<file path="src/rtl/rnn_pkg.sv">
// rnn_pkg: shared register map, status semantics and master state encoding for the RNN sequencer
package rnn_pkg;

   localparam logic [2:0] ADDR_START   = 3'd0;
   localparam logic [2:0] ADDR_INPUT   = 3'd1;
   localparam logic [2:0] ADDR_W       = 3'd2;
   localparam logic [2:0] ADDR_U       = 3'd3;
   localparam logic [2:0] ADDR_RB      = 3'd4;
   localparam logic [2:0] ADDR_DENSE_W = 3'd5;
   localparam logic [2:0] ADDR_DENSE_B = 3'd6;
   localparam logic [2:0] ADDR_RESULT  = 3'd7;

   // reading addr 0 returns the dense VALID flag in bit 0; reading addr 1 returns the cell LOAD (idle) flag in bit 0
   localparam logic [2:0] STAT_VALID = ADDR_START;
   localparam logic [2:0] STAT_LOAD  = ADDR_INPUT;

   typedef enum logic [2:0] {
      S_IDLE,
      S_LOAD_EMB,
      S_START,
      S_POLL_LOAD,
      S_DENSE,
      S_POLL_VALID,
      S_READ_RES,
      S_OUT
   } state_e;

   function automatic logic [31:0] wr_word(input logic [7:0] row, input logic [7:0] idx, input logic [15:0] val);
      return {row, idx, val};
   endfunction

endpackage

</file>
<file path="src/rtl/rnn_poll_timer.sv">
// rnn_poll_timer: counts poll reads and flags the read that exhausts the poll budget
module rnn_poll_timer #(
   parameter int POLL_MAX = 1024
) (
   input  logic clk,
   input  logic rst_n,
   input  logic clr_i,
   input  logic en_i,
   output logic timeout_o
);

   localparam int CW = $clog2(POLL_MAX + 1);

   logic [CW-1:0] cnt_q, cnt_d;

   // a clear wins over counting, so a completing read never advances the count
   always_comb cnt_d = clr_i ? '0 : en_i ? cnt_q + CW'(1) : cnt_q;

   // poll read counter
   always_ff @(posedge clk or negedge rst_n)
      if (!rst_n) cnt_q <= '0;
      else        cnt_q <= cnt_d;

   assign timeout_o = en_i && !clr_i && (cnt_q == CW'(POLL_MAX - 1));

endmodule

</file>
<file path="src/rtl/rnn_seq_master.sv">
// rnn_seq_master: streams embedding words into the RNN accelerator and returns the dense result
import rnn_pkg::*;

module rnn_seq_master #(
   parameter int EMB_LEN  = 4,
   parameter int POLL_MAX = 1024
) (
   input  logic        clk,
   input  logic        rst_n,
   input  logic        in_valid,
   output logic        in_ready,
   input  logic [15:0] in_data,
   input  logic        in_last,
   output logic        m_read,
   output logic        m_write,
   output logic [2:0]  m_addr,
   output logic [31:0] m_writedata,
   input  logic [31:0] m_readdata,
   output logic        res_valid,
   input  logic        res_ready,
   output logic [15:0] res_data,
   output logic        busy,
   output logic        err
);

   localparam logic [7:0] IDX_LAST = 8'(EMB_LEN - 1);

   state_e      state_q, state_d;
   logic [7:0]  idx_q, idx_d;
   logic        last_q, last_d;
   logic        err_q, err_d;
   logic        res_valid_q, res_valid_d;
   logic [15:0] res_data_q, res_data_d;
   logic        poll_en, poll_clr, timeout;
   logic        unused_rd;

   assign unused_rd = ^m_readdata[31:16];
   assign poll_en   = (state_q == S_POLL_LOAD) || (state_q == S_POLL_VALID);
   assign poll_clr  = !poll_en || m_readdata[0];

   rnn_poll_timer #(.POLL_MAX(POLL_MAX)) u_timer (
      .clk      (clk),
      .rst_n    (rst_n),
      .clr_i    (poll_clr),
      .en_i     (poll_en),
      .timeout_o(timeout)
   );

   // next state and bus strobes; strobes are combinational so each write lands in the cycle it is decided
   always_comb begin
      state_d     = state_q;
      idx_d       = idx_q;
      last_d      = last_q;
      err_d       = err_q;
      res_valid_d = res_valid_q;
      res_data_d  = res_data_q;
      in_ready    = 1'b0;
      m_read      = 1'b0;
      m_write     = 1'b0;
      m_addr      = 3'd0;
      m_writedata = 32'd0;
      case (state_q)
         S_IDLE: state_d = in_valid ? S_LOAD_EMB : S_IDLE;
         S_LOAD_EMB: begin
            in_ready = 1'b1;
            if (in_valid) begin
               m_write     = 1'b1;
               m_addr      = ADDR_INPUT;
               m_writedata = wr_word(8'h00, idx_q, in_data);
               last_d      = last_q | in_last;
               idx_d       = (idx_q == IDX_LAST) ? 8'd0 : idx_q + 8'd1;
               state_d     = (idx_q == IDX_LAST) ? S_START : S_LOAD_EMB;
            end
         end
         S_START: begin
            m_write = 1'b1;
            m_addr  = ADDR_START;
            state_d = S_POLL_LOAD;
         end
         S_POLL_LOAD: begin
            m_read = 1'b1;
            m_addr = STAT_LOAD;
            if (m_readdata[0]) state_d = last_q ? S_DENSE : S_LOAD_EMB;
            else if (timeout) begin
               err_d   = 1'b1;
               idx_d   = 8'd0;
               last_d  = 1'b0;
               state_d = S_IDLE;
            end
         end
         S_DENSE: begin
            m_write = 1'b1;
            m_addr  = ADDR_RESULT;
            last_d  = 1'b0;
            state_d = S_POLL_VALID;
         end
         S_POLL_VALID: begin
            m_read = 1'b1;
            m_addr = STAT_VALID;
            if (m_readdata[0]) state_d = S_READ_RES;
            else if (timeout) begin
               err_d   = 1'b1;
               idx_d   = 8'd0;
               last_d  = 1'b0;
               state_d = S_IDLE;
            end
         end
         S_READ_RES: begin
            m_read      = 1'b1;
            m_addr      = ADDR_RESULT;
            res_data_d  = m_readdata[15:0];
            res_valid_d = 1'b1;
            state_d     = S_OUT;
         end
         S_OUT: begin
            res_valid_d = res_ready ? 1'b0 : 1'b1;
            state_d     = res_ready ? S_IDLE : S_OUT;
         end
         default: state_d = S_IDLE;
      endcase
   end

   // sequencer state; reset aborts immediately without touching the accelerator
   always_ff @(posedge clk or negedge rst_n)
      if (!rst_n) begin
         state_q     <= S_IDLE;
         idx_q       <= 8'd0;
         last_q      <= 1'b0;
         err_q       <= 1'b0;
         res_valid_q <= 1'b0;
         res_data_q  <= 16'd0;
      end else begin
         state_q     <= state_d;
         idx_q       <= idx_d;
         last_q      <= last_d;
         err_q       <= err_d;
         res_valid_q <= res_valid_d;
         res_data_q  <= res_data_d;
      end

   assign res_valid = res_valid_q;
   assign res_data  = res_data_q;
   assign err       = err_q;
   assign busy      = state_q != S_IDLE;

endmodule
</file>
<file path="config.mk">
export PLATFORM = asap7
export DESIGN_NAME = rnn_seq_master
export DESIGN_NICKNAME = d
export VERILOG_FILES = /design/src/rtl/rnn_pkg.sv /design/src/rtl/rnn_poll_timer.sv /design/src/rtl/rnn_seq_master.sv
export SDC_FILE = /design/constraint.sdc
export NUM_CORES = 1
export LEC_CHECK = 0
export ABC_AREA = 0
export BUFFER_PORTS_ARGS = -buffer_cell BUFx2_ASAP7_75t_R
export CORE_UTILIZATION = 50
export CORNER = BC
export CTS_CLUSTER_DIAMETER = 10
export CTS_CLUSTER_SIZE = 20
export DETAILED_ROUTE_END_ITERATION = 10
export PLACE_DENSITY = 0.82
export SLEW_MARGIN = 20
export SYNTH_ARGS = -nofsm -noshare
export SYNTH_HDL_FRONTEND = slang
export SYNTH_SLANG_ARGS = --single-unit
</file>
<file path="constraint.sdc">
# times in ps, capacitances in fF
create_clock -name clk -period 290 [get_ports clk]
set_input_delay 29 -clock clk [delete_from_list [all_inputs] [get_ports clk]]
set_output_delay 29 -clock clk [all_outputs]
set_load 1 [all_outputs]
</file>
==> results of run 1 <==
==> layer usage <==
layer / share of wire, % / track usage [%] / vias to the layer above
M1: - / - / 1009
M2: 33 / 16.1 / 1349
M3: 45 / 16.1 / 209
M4: 15 / 5.17 / 47
M5: 6.1 / 3.09 / 0
M6: 0 / 0 / 0
M7: 0 / 0 / -
==> synth_stat cells, types with 2 or more instances <==
cell and count:
AND2x2_ASAP7_75t_R 46, DFFASRHQNx1_ASAP7_75t_R 41, INVx1_ASAP7_75t_R 35, AO21x1_ASAP7_75t_R 24, BUFx2_ASAP7_75t_R 21, AND3x1_ASAP7_75t_R 18
OR3x1_ASAP7_75t_R 11, OA21x2_ASAP7_75t_R 7, NAND2x1_ASAP7_75t_R 6, NOR2x1_ASAP7_75t_R 6, AND4x1_ASAP7_75t_R 4, OAI21x1_ASAP7_75t_R 4
OR2x2_ASAP7_75t_R 4, OR4x1_ASAP7_75t_R 4, XOR2x2_ASAP7_75t_R 3, AO221x1_ASAP7_75t_R 2, AO22x1_ASAP7_75t_R 2, NOR3x1_ASAP7_75t_R 2
OR5x1_ASAP7_75t_R 2, XNOR2x2_ASAP7_75t_R 2
==> state kept, by name, indices dropped and copies added (netlist names) <==
register	cells
err	1
res_data	16
state_q	3
res_valid	1
u_timer.cnt_q	11
idx_q	8
last_q	1
==> through the flow <==
stage / power [W] / utilization, %
floorplan: 0.000638 / -
global placement: 0.000759 / 64.2
detailed placement: 0.000765 / 64.2
CTS: 0.000906 / 65.5
global route: 0.000935 / 65.5
finish: 0.000902 / 65.5
==> cells by family after synthesis <==
family / Yosys count / share of synthesized area (%)
compound gates: 45 / 13.7
other cells: 2 / 0.260
xor+xnor: 5 / 2.38
buf+inv: 57 / 9.52
simple gates: 104 / 28.0
flops: 41 / 46.1
==> worst min-delay path by stage <==
| stage | start | to | slack, ps | cells past startpoint |
|---|---|---|---|---|
| floorplan | rst_n | err$_DFFE_PN0P_ | 12 | 0 |
| global placement | err$_DFFE_PN0P_ | err$_DFFE_PN0P_ | 38 | 1 |
| detailed placement | err$_DFFE_PN0P_ | err$_DFFE_PN0P_ | 38 | 1 |
| CTS | m_readdata[8] | res_data[8]$_DFFE_PN0P_ | 10 | 3 |
| global route | m_readdata[3] | res_data[3]$_DFFE_PN0P_ | 8 | 3 |
| finish | rst_n | idx_q[4]$_DFFE_PN0P_ | 10 | 1 |
==> where the power goes <==
group / switching (W) / leakage, nW / internal [W]
clock: 0.0000691 / 0.718 / 0.0000743
combinational: 0.000225 / 17.0 / 0.000246
sequential: 0.0000345 / 4.37 / 0.000253
==> cell type report <==
type                    instances  share of cell area, %
flip-flops and latches         41                   35.9
multi-input cells             154                   34.3
repair buffers                 89                   15.1
tie cells                      49                   4.95
well taps                      60                   4.04
inverters                      35                   3.54
clock buffers                   8                   2.09
==> layout by cell type, fill, tap and decap left out, types with 3 or more instances in the layout <==
| master | n |
|---|---|
| DFFASRHQNx1_ASAP7_75t_R | 41 |
| OA21x2_ASAP7_75t_R | 7 |
| AND4x1_ASAP7_75t_R | 4 |
| BUFx3_ASAP7_75t_R | 4 |
| NOR2x1_ASAP7_75t_R | 6 |
| TIEHIx1_ASAP7_75t_R | 41 |
| AO21x1_ASAP7_75t_R | 24 |
| BUFx2_ASAP7_75t_R | 91 |
| AND2x2_ASAP7_75t_R | 46 |
| XOR2x2_ASAP7_75t_R | 3 |
| OR4x1_ASAP7_75t_R | 4 |
| NAND2x1_ASAP7_75t_R | 6 |
| OAI21x1_ASAP7_75t_R | 4 |
| AND3x1_ASAP7_75t_R | 18 |
| OR2x2_ASAP7_75t_R | 4 |
| OR3x1_ASAP7_75t_R | 11 |
| TIELOx1_ASAP7_75t_R | 8 |
| INVx1_ASAP7_75t_R | 35 |
==> results.sh, run 1 <==
export IMPL_route_detailed_vias_per_inst=6.00
export IMPL_syn_cell_area_um2=33.7
export IMPL_timing_reg2reg_setup_slack_ps=26
export IMPL_synth_area_per_cell_um2=0.133
export IMPL_post_dp_hpwl_um=516
export IMPL_clk_transition_reported_paths_ps=27
export IMPL_antenna_violating_nets_post_route=0
export IMPL_setup_tns_final_ps=0
export IMPL_final_fill_count=391
export IMPL_io_buffers=85
export IMPL_clkSinkCount=41
export IMPL_post_cts_resized_instances=0
export IMPL_worst_path_stages=4
export IMPL_cpPeakStageDelay_ps=70
export IMPL_synth_area_leader_cell="DFFASRHQNx1_ASAP7_75t_R"
export IMPL_critPathBufInv=2
export IMPL_finalHoldViolations=0
export IMPL_rows=30
export IMPL_startpoint_type="flop"
export IMPL_synth_top_area_share_pct=46.1
export IMPL_setup_viol=0
export IMPL_synth_main_ff_cell="DFFASRHQNx1_ASAP7_75t_R"
export IMPL_cts_hold_buffers_added=0
export IMPL_cp_cell_sequence="BUFx3 -> AND4x1 -> AND2x2 -> BUFx2"
export IMPL_die_area_um2=104
export IMPL_grt_pass1_vias=2504
export IMPL_fin_worst_hold_slack_ps=9.58
export IMPL_gp_routability_congestion=0.527
export IMPL_m3WireLength_um=306
export IMPL_gr_usage_all_layers_pct=8.19
export IMPL_critical_path_capture_point_type="output port"
export IMPL_cts_made_buffers=5
export IMPL_critical_path_reg2reg_startpoint="u_timer.cnt_q[0]$_DFF_PN0_"
export IMPL_cts_root_to_sink_buffers=2
export IMPL_cts_repair_timing_setup_buffer_count=0
export IMPL_cp_endpoint="m_writedata[22]"
export IMPL_max_ir_drop_vdd_v=0.00450
export IMPL_timing_max_slew_rel_slack_pct=56.7
export IMPL_post_synth_num_cell_types=30
export IMPL_yosys_top_cells_area="DFFASRHQNx1_ASAP7_75t_R (46%), AND2x2_ASAP7_75t_R (12%), AO21x1_ASAP7_75t_R (6.2%)"
export IMPL_postSynth_asyncResetShare_pct=100
export IMPL_multiInputGateArea_um2=14.9
export IMPL_post_route_drc_count=0
export IMPL_dr_first_iter_drc_count=57
export IMPL_die_height_um=10.2
export IMPL_htree_num_levels=2
export IMPL_route_final_wire_length_um=673
export IMPL_yosys_warnings=1
export IMPL_fin_ws_ps=22.3
export IMPL_area_growth_synth_to_final_pct=28.4
export IMPL_worst_margin_slew_ps=139
export IMPL_fin_crit_ps=268
export IMPL_critical_path_slowest_cell="AND4x1_ASAP7_75t_R"
export IMPL_crit_type="flop to output port"
export IMPL_routedWlPerCell_um=1.54
export IMPL_critical_path_arrival_ps=239
export IMPL_ios=110
export IMPL_grt_overflow_total=0
export IMPL_routedLengthm2_um=222
export IMPL_launch_point_of_the_worst_path="state_q[1]$_DFFE_PN0P_"
export IMPL_post_dp_cell_area_um2=42.4
export IMPL_rr_worst_depth=6
export IMPL_chipWidth_um=10.2
export IMPL_grt_pass1_wl_um=1100
export IMPL_regToRegEndpoint="state_q[2]$_DFFE_PN0P_"
export IMPL_placed_cells=428
export IMPL_synth_yosys_seq_area_share_pct=46.1
export IMPL_critPathRequiredTime_ps=261
export IMPL_layout_area_seq_um2=15.5
export IMPL_first_pass_iters=4
export IMPL_drive_gt1_share_pct=43.4
export IMPL_rsz0062_at_grt="false"
export IMPL_clockRootBuffer="BUFx2_ASAP7_75t_R"
export IMPL_final_max_slew_viol_count=0
export IMPL_grt_start_max_net_pins=42
export IMPL_power_per_cell_area_nw_per_um2=20800
export IMPL_detailroute_via_count=2614
export IMPL_status="finished, final reports clean"
export IMPL_final_cell_count_no_fill=436
export IMPL_p_leak_nw=22.1
export IMPL_floorplan_core_area_um2=66.0
export IMPL_timing_final_crit_share_pct=92.3
export IMPL_m4_wirelength_um=103
export IMPL_nNetsFinal=428
export IMPL_synth_seq_cells=41
export IMPL_critical_path_max_fanout=26
export IMPL_design_area_um2=43.3
export IMPL_worst_skew_pair_late_latency_ps=39
export IMPL_achievable_frequency_mhz=3730
export IMPL_initial_core_util_pct=51.0
export IMPL_synthesis_instances=254
export IMPL_antenna_diode_count=0
export IMPL_maxCapViolCount=0
export IMPL_hold_path_class="primary input to async pin"
export IMPL_critPathTopFamily="simple AND/OR/NAND/NOR gates"
export IMPL_final_setup_skew_ps=3.34
export IMPL_place_ws_ps=32.2
export IMPL_tritoncts="built"
Power figures use the tool's default switching activity.
==> inputs of run 2 (changes only) <==
- CORE_UTILIZATION: 50 -> 51
- CTS_BUF_LIST: default -> BUFx8_ASAP7_75t_R
- PLACE_DENSITY: 0.82 -> 0.84
==> results.sh, run 2 (synthesis results as in run 1) <==
export IMPL_status="finished, final reports clean"
export IMPL_htree_num_levels=2
export IMPL_hold_path_class="primary input to async pin"
export IMPL_fin_worst_hold_slack_ps=14.2
export IMPL_antenna_diode_count=0
export IMPL_critical_path_max_fanout=8
export IMPL_startpoint_type="flop"
export IMPL_layout_cells_most_common="BUFx2_ASAP7_75t_R"
export IMPL_critPathRequiredTime_ps=322
export IMPL_first_pass_iters=4
export IMPL_area_growth_synth_to_final_pct=28.8
export IMPL_maxCapViolCount=0
export IMPL_placed_cells=427
export IMPL_post_route_drc_count=0
export IMPL_final_fill_count=346
export IMPL_fin_ws_ps=26.5
export IMPL_dr_first_iter_drc_count=84
export IMPL_cts_root_to_sink_buffers=2
export IMPL_final_max_slew_viol_count=0
export IMPL_critical_path_capture_point_type="flop"
export IMPL_drive_gt1_share_pct=43.4
export IMPL_clk_transition_reported_paths_ps=12
export IMPL_tritoncts="built"
export IMPL_route_detailed_vias_per_inst=5.99
export IMPL_worst_margin_slew_ps=138
export IMPL_grt_overflow_total=0
export IMPL_layout_cells_most_common_list="BUFx2_ASAP7_75t_R (85), AND2x2_ASAP7_75t_R (46), DFFASRHQNx1_ASAP7_75t_R (41), TIEHIx1_ASAP7_75t_R (41), INVx1_ASAP7_75t_R (35)"
export IMPL_finalHoldViolations=0
export IMPL_cts_repair_timing_setup_buffer_count=0
export IMPL_grt_pass1_vias=2567
export IMPL_floorplan_core_area_um2=63.4
export IMPL_io_buffers=85
export IMPL_final_cell_count_no_fill=434
export IMPL_fin_crit_ps=263
export IMPL_routedWlPerCell_um=1.54
export IMPL_grt_start_max_net_pins=42
export IMPL_final_setup_skew_ps=1.79
export IMPL_timing_final_crit_share_pct=90.9
export IMPL_achievable_frequency_mhz=3800
export IMPL_clkSinkCount=41
export IMPL_antenna_violating_nets_post_route=0
export IMPL_worst_skew_pair_late_latency_ps=36
export IMPL_ios=110
export IMPL_chipWidth_um=10.1
export IMPL_die_area_um2=103
export IMPL_detailroute_via_count=2600
export IMPL_rows=29
export IMPL_clockRootBuffer="BUFx8_ASAP7_75t_R"
export IMPL_route_final_wire_length_um=667
export IMPL_gp_routability_congestion=0.553
export IMPL_gr_usage_all_layers_pct=8.35
export IMPL_rsz0062_at_grt="false"
export IMPL_cts_made_buffers=5
export IMPL_place_ws_ps=31.3
export IMPL_setup_tns_final_ps=0
export IMPL_max_ir_drop_vdd_v=0.00578
export IMPL_p_leak_nw=22.3
export IMPL_post_dp_hpwl_um=511
export IMPL_largest_reg_flops=16
export IMPL_timing_max_slew_rel_slack_pct=56.9
export IMPL_crit_type="flop to flop"
export IMPL_nNetsFinal=429
export IMPL_setup_viol=0
export IMPL_critical_path_arrival_ps=295
export IMPL_initial_core_util_pct=53.1
export IMPL_cts_hold_buffers_added=0
export IMPL_die_height_um=10.1
export IMPL_post_cts_resized_instances=0
export IMPL_power_per_cell_area_nw_per_um2=21100
export IMPL_grt_pass1_wl_um=1110
export IMPL_power_w=0.000914
==> run 2: changes by cell type in the layout (fill, tap and decap cells not counted), sizes merged <==
cell and change:
INV +2, BUF -2
==> run 2: final cells by class <==
class | instances | area [um^2] | share of cell area (%)
clock buffer | 5 | 0.875 | 2.02
clock inverter | 2 | 0.131 | 0.302
timing repair buffer | 90 | 6.63 | 15.3
inverter | 35 | 1.53 | 3.53
multi-input combinational | 154 | 14.9 | 34.2
tie | 49 | 2.14 | 4.94
sequential | 41 | 15.5 | 35.8
tap | 58 | 1.69 | 3.90
==> run 2: path summary, 6_finish.rpt <==
check | from | to | slack (ps) | cells after the start
max | u_timer.cnt_q[0]$_DFF_PN0_ | state_q[2]$_DFFE_PN0P_ | 27 | 6
min | rst_n | res_data[14]$_DFFE_PN0P_ | 14 | 1
max reg2reg | u_timer.cnt_q[0]$_DFF_PN0_ | state_q[2]$_DFFE_PN0P_ | 27 | 6
min reg2reg | err$_DFFE_PN0P_ | err$_DFFE_PN0P_ | 38 | 1
max in group asynchronous | rst_n | idx_q[3]$_DFFE_PN0P_ | 245 | 1
min in group clk | in_last | last_q$_DFFE_PN0P_ | 16 | 3
==> run 2: power by group <==
group | switching [W] | internal (W) | total [W]
Sequential | 0.0000346 | 0.000255 | 0.000290
Clock | 0.0000705 | 0.0000810 | 0.000152
Combinational | 0.000226 | 0.000247 | 0.000473
==> run 2: per-stage QoR <==
stage | util [%] | instance area [um^2]
after floorplan | - | 35.8
after global placement | 66.9 | 42.4
after detailed placement | 66.9 | 42.4
after CTS | 68.4 | 43.4
after global routing | 68.4 | 43.4
final | 68.4 | 43.4
==> run 2: worst max-delay path, cell delays in order (launching register included) <==
cell and delay [ps]:
DFFASRHQNx1_ASAP7_75t_R 54, OR5x1_ASAP7_75t_R 49, OR4x1_ASAP7_75t_R 41, OR5x1_ASAP7_75t_R 53
BUFx3_ASAP7_75t_R 25, AO21x1_ASAP7_75t_R 16, AO22x2_ASAP7_75t_R 18
==> run 2: routing by layer <==
metal | share of wire [%] | global-route usage, % | routed length (um) | vias to the layer above
M2 | 33 | 16.0 | 222 | 1361
M5 | 5.1 | 2.83 | 34 | 0
M3 | 46 | 16.5 | 310 | 187
M4 | 15 | 5.72 | 99 | 42
M7 | 0 | 0 | 0 | -
M6 | 0 | 0 | 0 | 0
M1 | - | - | - | 1010
==> inputs of run 3 (changes only) <==
- CORE_ASPECT_RATIO: default -> 1.5
- CORE_UTILIZATION: 51 -> 46
- PLACE_DENSITY: 0.84 -> 0.8
- clock period: 290 -> 230 ps (I/O delays scaled with it)
==> results.sh, run 3 (synthesis results as in run 1) <==
export IMPL_cts_made_buffers=5
export IMPL_grt_start_max_net_pins=42
export IMPL_first_pass_iters=3
export IMPL_rows=38
export IMPL_floorplan_core_area_um2=70.9
export IMPL_critical_path_capture_point_type="output port"
export IMPL_final_fill_count=406
export IMPL_chipWidth_um=8.99
export IMPL_area_growth_synth_to_final_pct=33.8
export IMPL_gr_usage_all_layers_pct=7.84
export IMPL_timing_max_slew_rel_slack_pct=54.9
export IMPL_design_area_um2=45.1
export IMPL_worst_skew_pair_late_latency_ps=38
export IMPL_maxCapViolCount=0
export IMPL_grt_busiest_layer="M3"
export IMPL_finalHoldViolations=0
export IMPL_dr_first_iter_drc_count=33
export IMPL_fin_crit_ps=225
export IMPL_status="finished, final reports clean"
export IMPL_timing_reg2reg_setup_slack_ps=11
export IMPL_power_w=0.00119
export IMPL_largest_reg_flops=16
export IMPL_timing_final_crit_share_pct=97.9
export IMPL_die_area_um2=112
export IMPL_grt_overflow_total=0
export IMPL_cts_hold_buffers_added=0
export IMPL_crit_type="flop to output port"
export IMPL_setup_viol=0
export IMPL_post_dp_cell_area_um2=43.6
export IMPL_grt_pass1_wl_um=1130
export IMPL_post_route_util_pct=63.6
export IMPL_die_height_um=12.5
export IMPL_cts_root_to_sink_buffers=2
export IMPL_clockRootBuffer="BUFx8_ASAP7_75t_R"
export IMPL_p_leak_nw=23.9
export IMPL_route_detailed_vias_per_inst=5.72
export IMPL_drive_gt1_share_pct=45.6
export IMPL_global_route_usage_m3_pct=16.7
export IMPL_final_setup_skew_ps=3.11
export IMPL_htree_num_levels=2
export IMPL_tritoncts="built"
export IMPL_worst_margin_slew_ps=144
export IMPL_power_per_cell_area_nw_per_um2=26500
export IMPL_layout_cells_most_common_list="BUFx2_ASAP7_75t_R (85), AND2x2_ASAP7_75t_R (46), DFFASRHQNx1_ASAP7_75t_R (41), TIEHIx1_ASAP7_75t_R (41), INVx1_ASAP7_75t_R (35)"
export IMPL_post_dp_hpwl_um=563
export IMPL_rsz0062_at_grt="false"
export IMPL_hold_path_class="primary input to async pin"
export IMPL_initial_core_util_pct=47.5
export IMPL_routedWlPerCell_um=1.53
export IMPL_ios=110
export IMPL_regToRegEndpoint="idx_q[5]$_DFFE_PN0P_"
export IMPL_grt_util_m4_pct=2.97
export IMPL_critical_path_max_fanout=20
export IMPL_use_m2_pct=14.5
export IMPL_final_max_slew_viol_count=0
export IMPL_io_buffers=85
export IMPL_critical_path_arrival_ps=202
export IMPL_layout_cells_most_common="BUFx2_ASAP7_75t_R"
export IMPL_gp_routability_congestion=0.543
export IMPL_detailroute_via_count=2656
export IMPL_clkSinkCount=41
export IMPL_critPathRequiredTime_ps=207
export IMPL_antenna_violating_nets_post_route=0
export IMPL_critical_path_reg2reg_startpoint="state_q[2]$_DFFE_PN0P_"
export IMPL_nNetsFinal=440
export IMPL_max_ir_drop_vdd_v=0.00609
export IMPL_startpoint_type="flop"
export IMPL_rr_worst_depth=7
export IMPL_achievable_frequency_mhz=4440
export IMPL_clk_transition_reported_paths_ps=14
export IMPL_grt_pass1_vias=2620
export IMPL_antenna_diode_count=0
export IMPL_post_route_drc_count=0
export IMPL_route_final_wire_length_um=711
run 3: where the power goes:
group	total, W	internal (W)	switching (W)
Clock	0.000207	0.000107	0.000100
Sequential	0.000365	0.000322	0.0000439
Combinational	0.000621	0.000332	0.000289
run 3: how the worst max path moves through the flow:
stage                                     startpoint              endpoint  slack (ps)  depth (start not counted)
after floorplan           u_timer.cnt_q[1]$_DFF_PN0_  idx_q[3]$_DFFE_PN0P_          -3                          6
after global placement    u_timer.cnt_q[4]$_DFF_PN0_  idx_q[6]$_DFFE_PN0P_          18                          6
after detailed placement  u_timer.cnt_q[3]$_DFF_PN0_  idx_q[6]$_DFFE_PN0P_          16                          6
after CTS                     state_q[1]$_DFFE_PN0P_        m_writedata[9]           2                          5
after global routing          state_q[1]$_DFFE_PN0P_        m_writedata[3]         0.5                          5
final                         state_q[1]$_DFFE_PN0P_        m_writedata[3]           5                          5
run 3: what timing repair did:
item,4_1_cts,5_1_grt
pin swaps,0,2
gates cloned,0,0
gates resized for setup,3,1
setup buffers,0,3
setup endpoints to repair,22,22
run 3: worst max-delay path: stages, from the launching register on:
cell and delay (ps):
DFFASRHQNx1_ASAP7_75t_R 45, BUFx3_ASAP7_75t_R 25, AND4x2_ASAP7_75t_R 38, BUFx6f_ASAP7_75t_R 22
AND2x2_ASAP7_75t_R 17, BUFx2_ASAP7_75t_R 13
run 3: cell type report:
| class | count | area, um^2 | share of cell area, % |
|---|---|---|---|
| inverters | 35 | 1.53 | 3.39 |
| flip-flops and latches | 41 | 15.5 | 34.5 |
| repair buffers | 101 | 7.65 | 17.0 |
| tie cells | 49 | 2.14 | 4.75 |
| multi-input cells | 154 | 14.9 | 33.0 |
| clock inverters | 3 | 0.248 | 0.550 |
| clock buffers | 5 | 0.875 | 1.94 |
| well taps | 76 | 2.22 | 4.91 |
run 3: layer usage:
layer  vias to the layer above  routed length [um]
M6                           0                   0
M3                         179                 368
M4                          66                  72
M1                        1033                   -
M7                           -                   0
M5                           0                  62
M2                        1378                 207
run 3: per-stage QoR:
stage | std cells | TNS, ps | hold slack, ps | setup WS, ps
floorplan | 301 | -5.09 | 6.10 | -3.47
global placement | 453 | 0 | 40.5 | 18.1
detailed placement | 453 | 0 | 40.6 | 15.5
CTS | 461 | 0 | 9.39 | 2.46
global route | 464 | 0 | 9.22 | 0.498
finish | 464 | 0 | 5.94 | 4.81
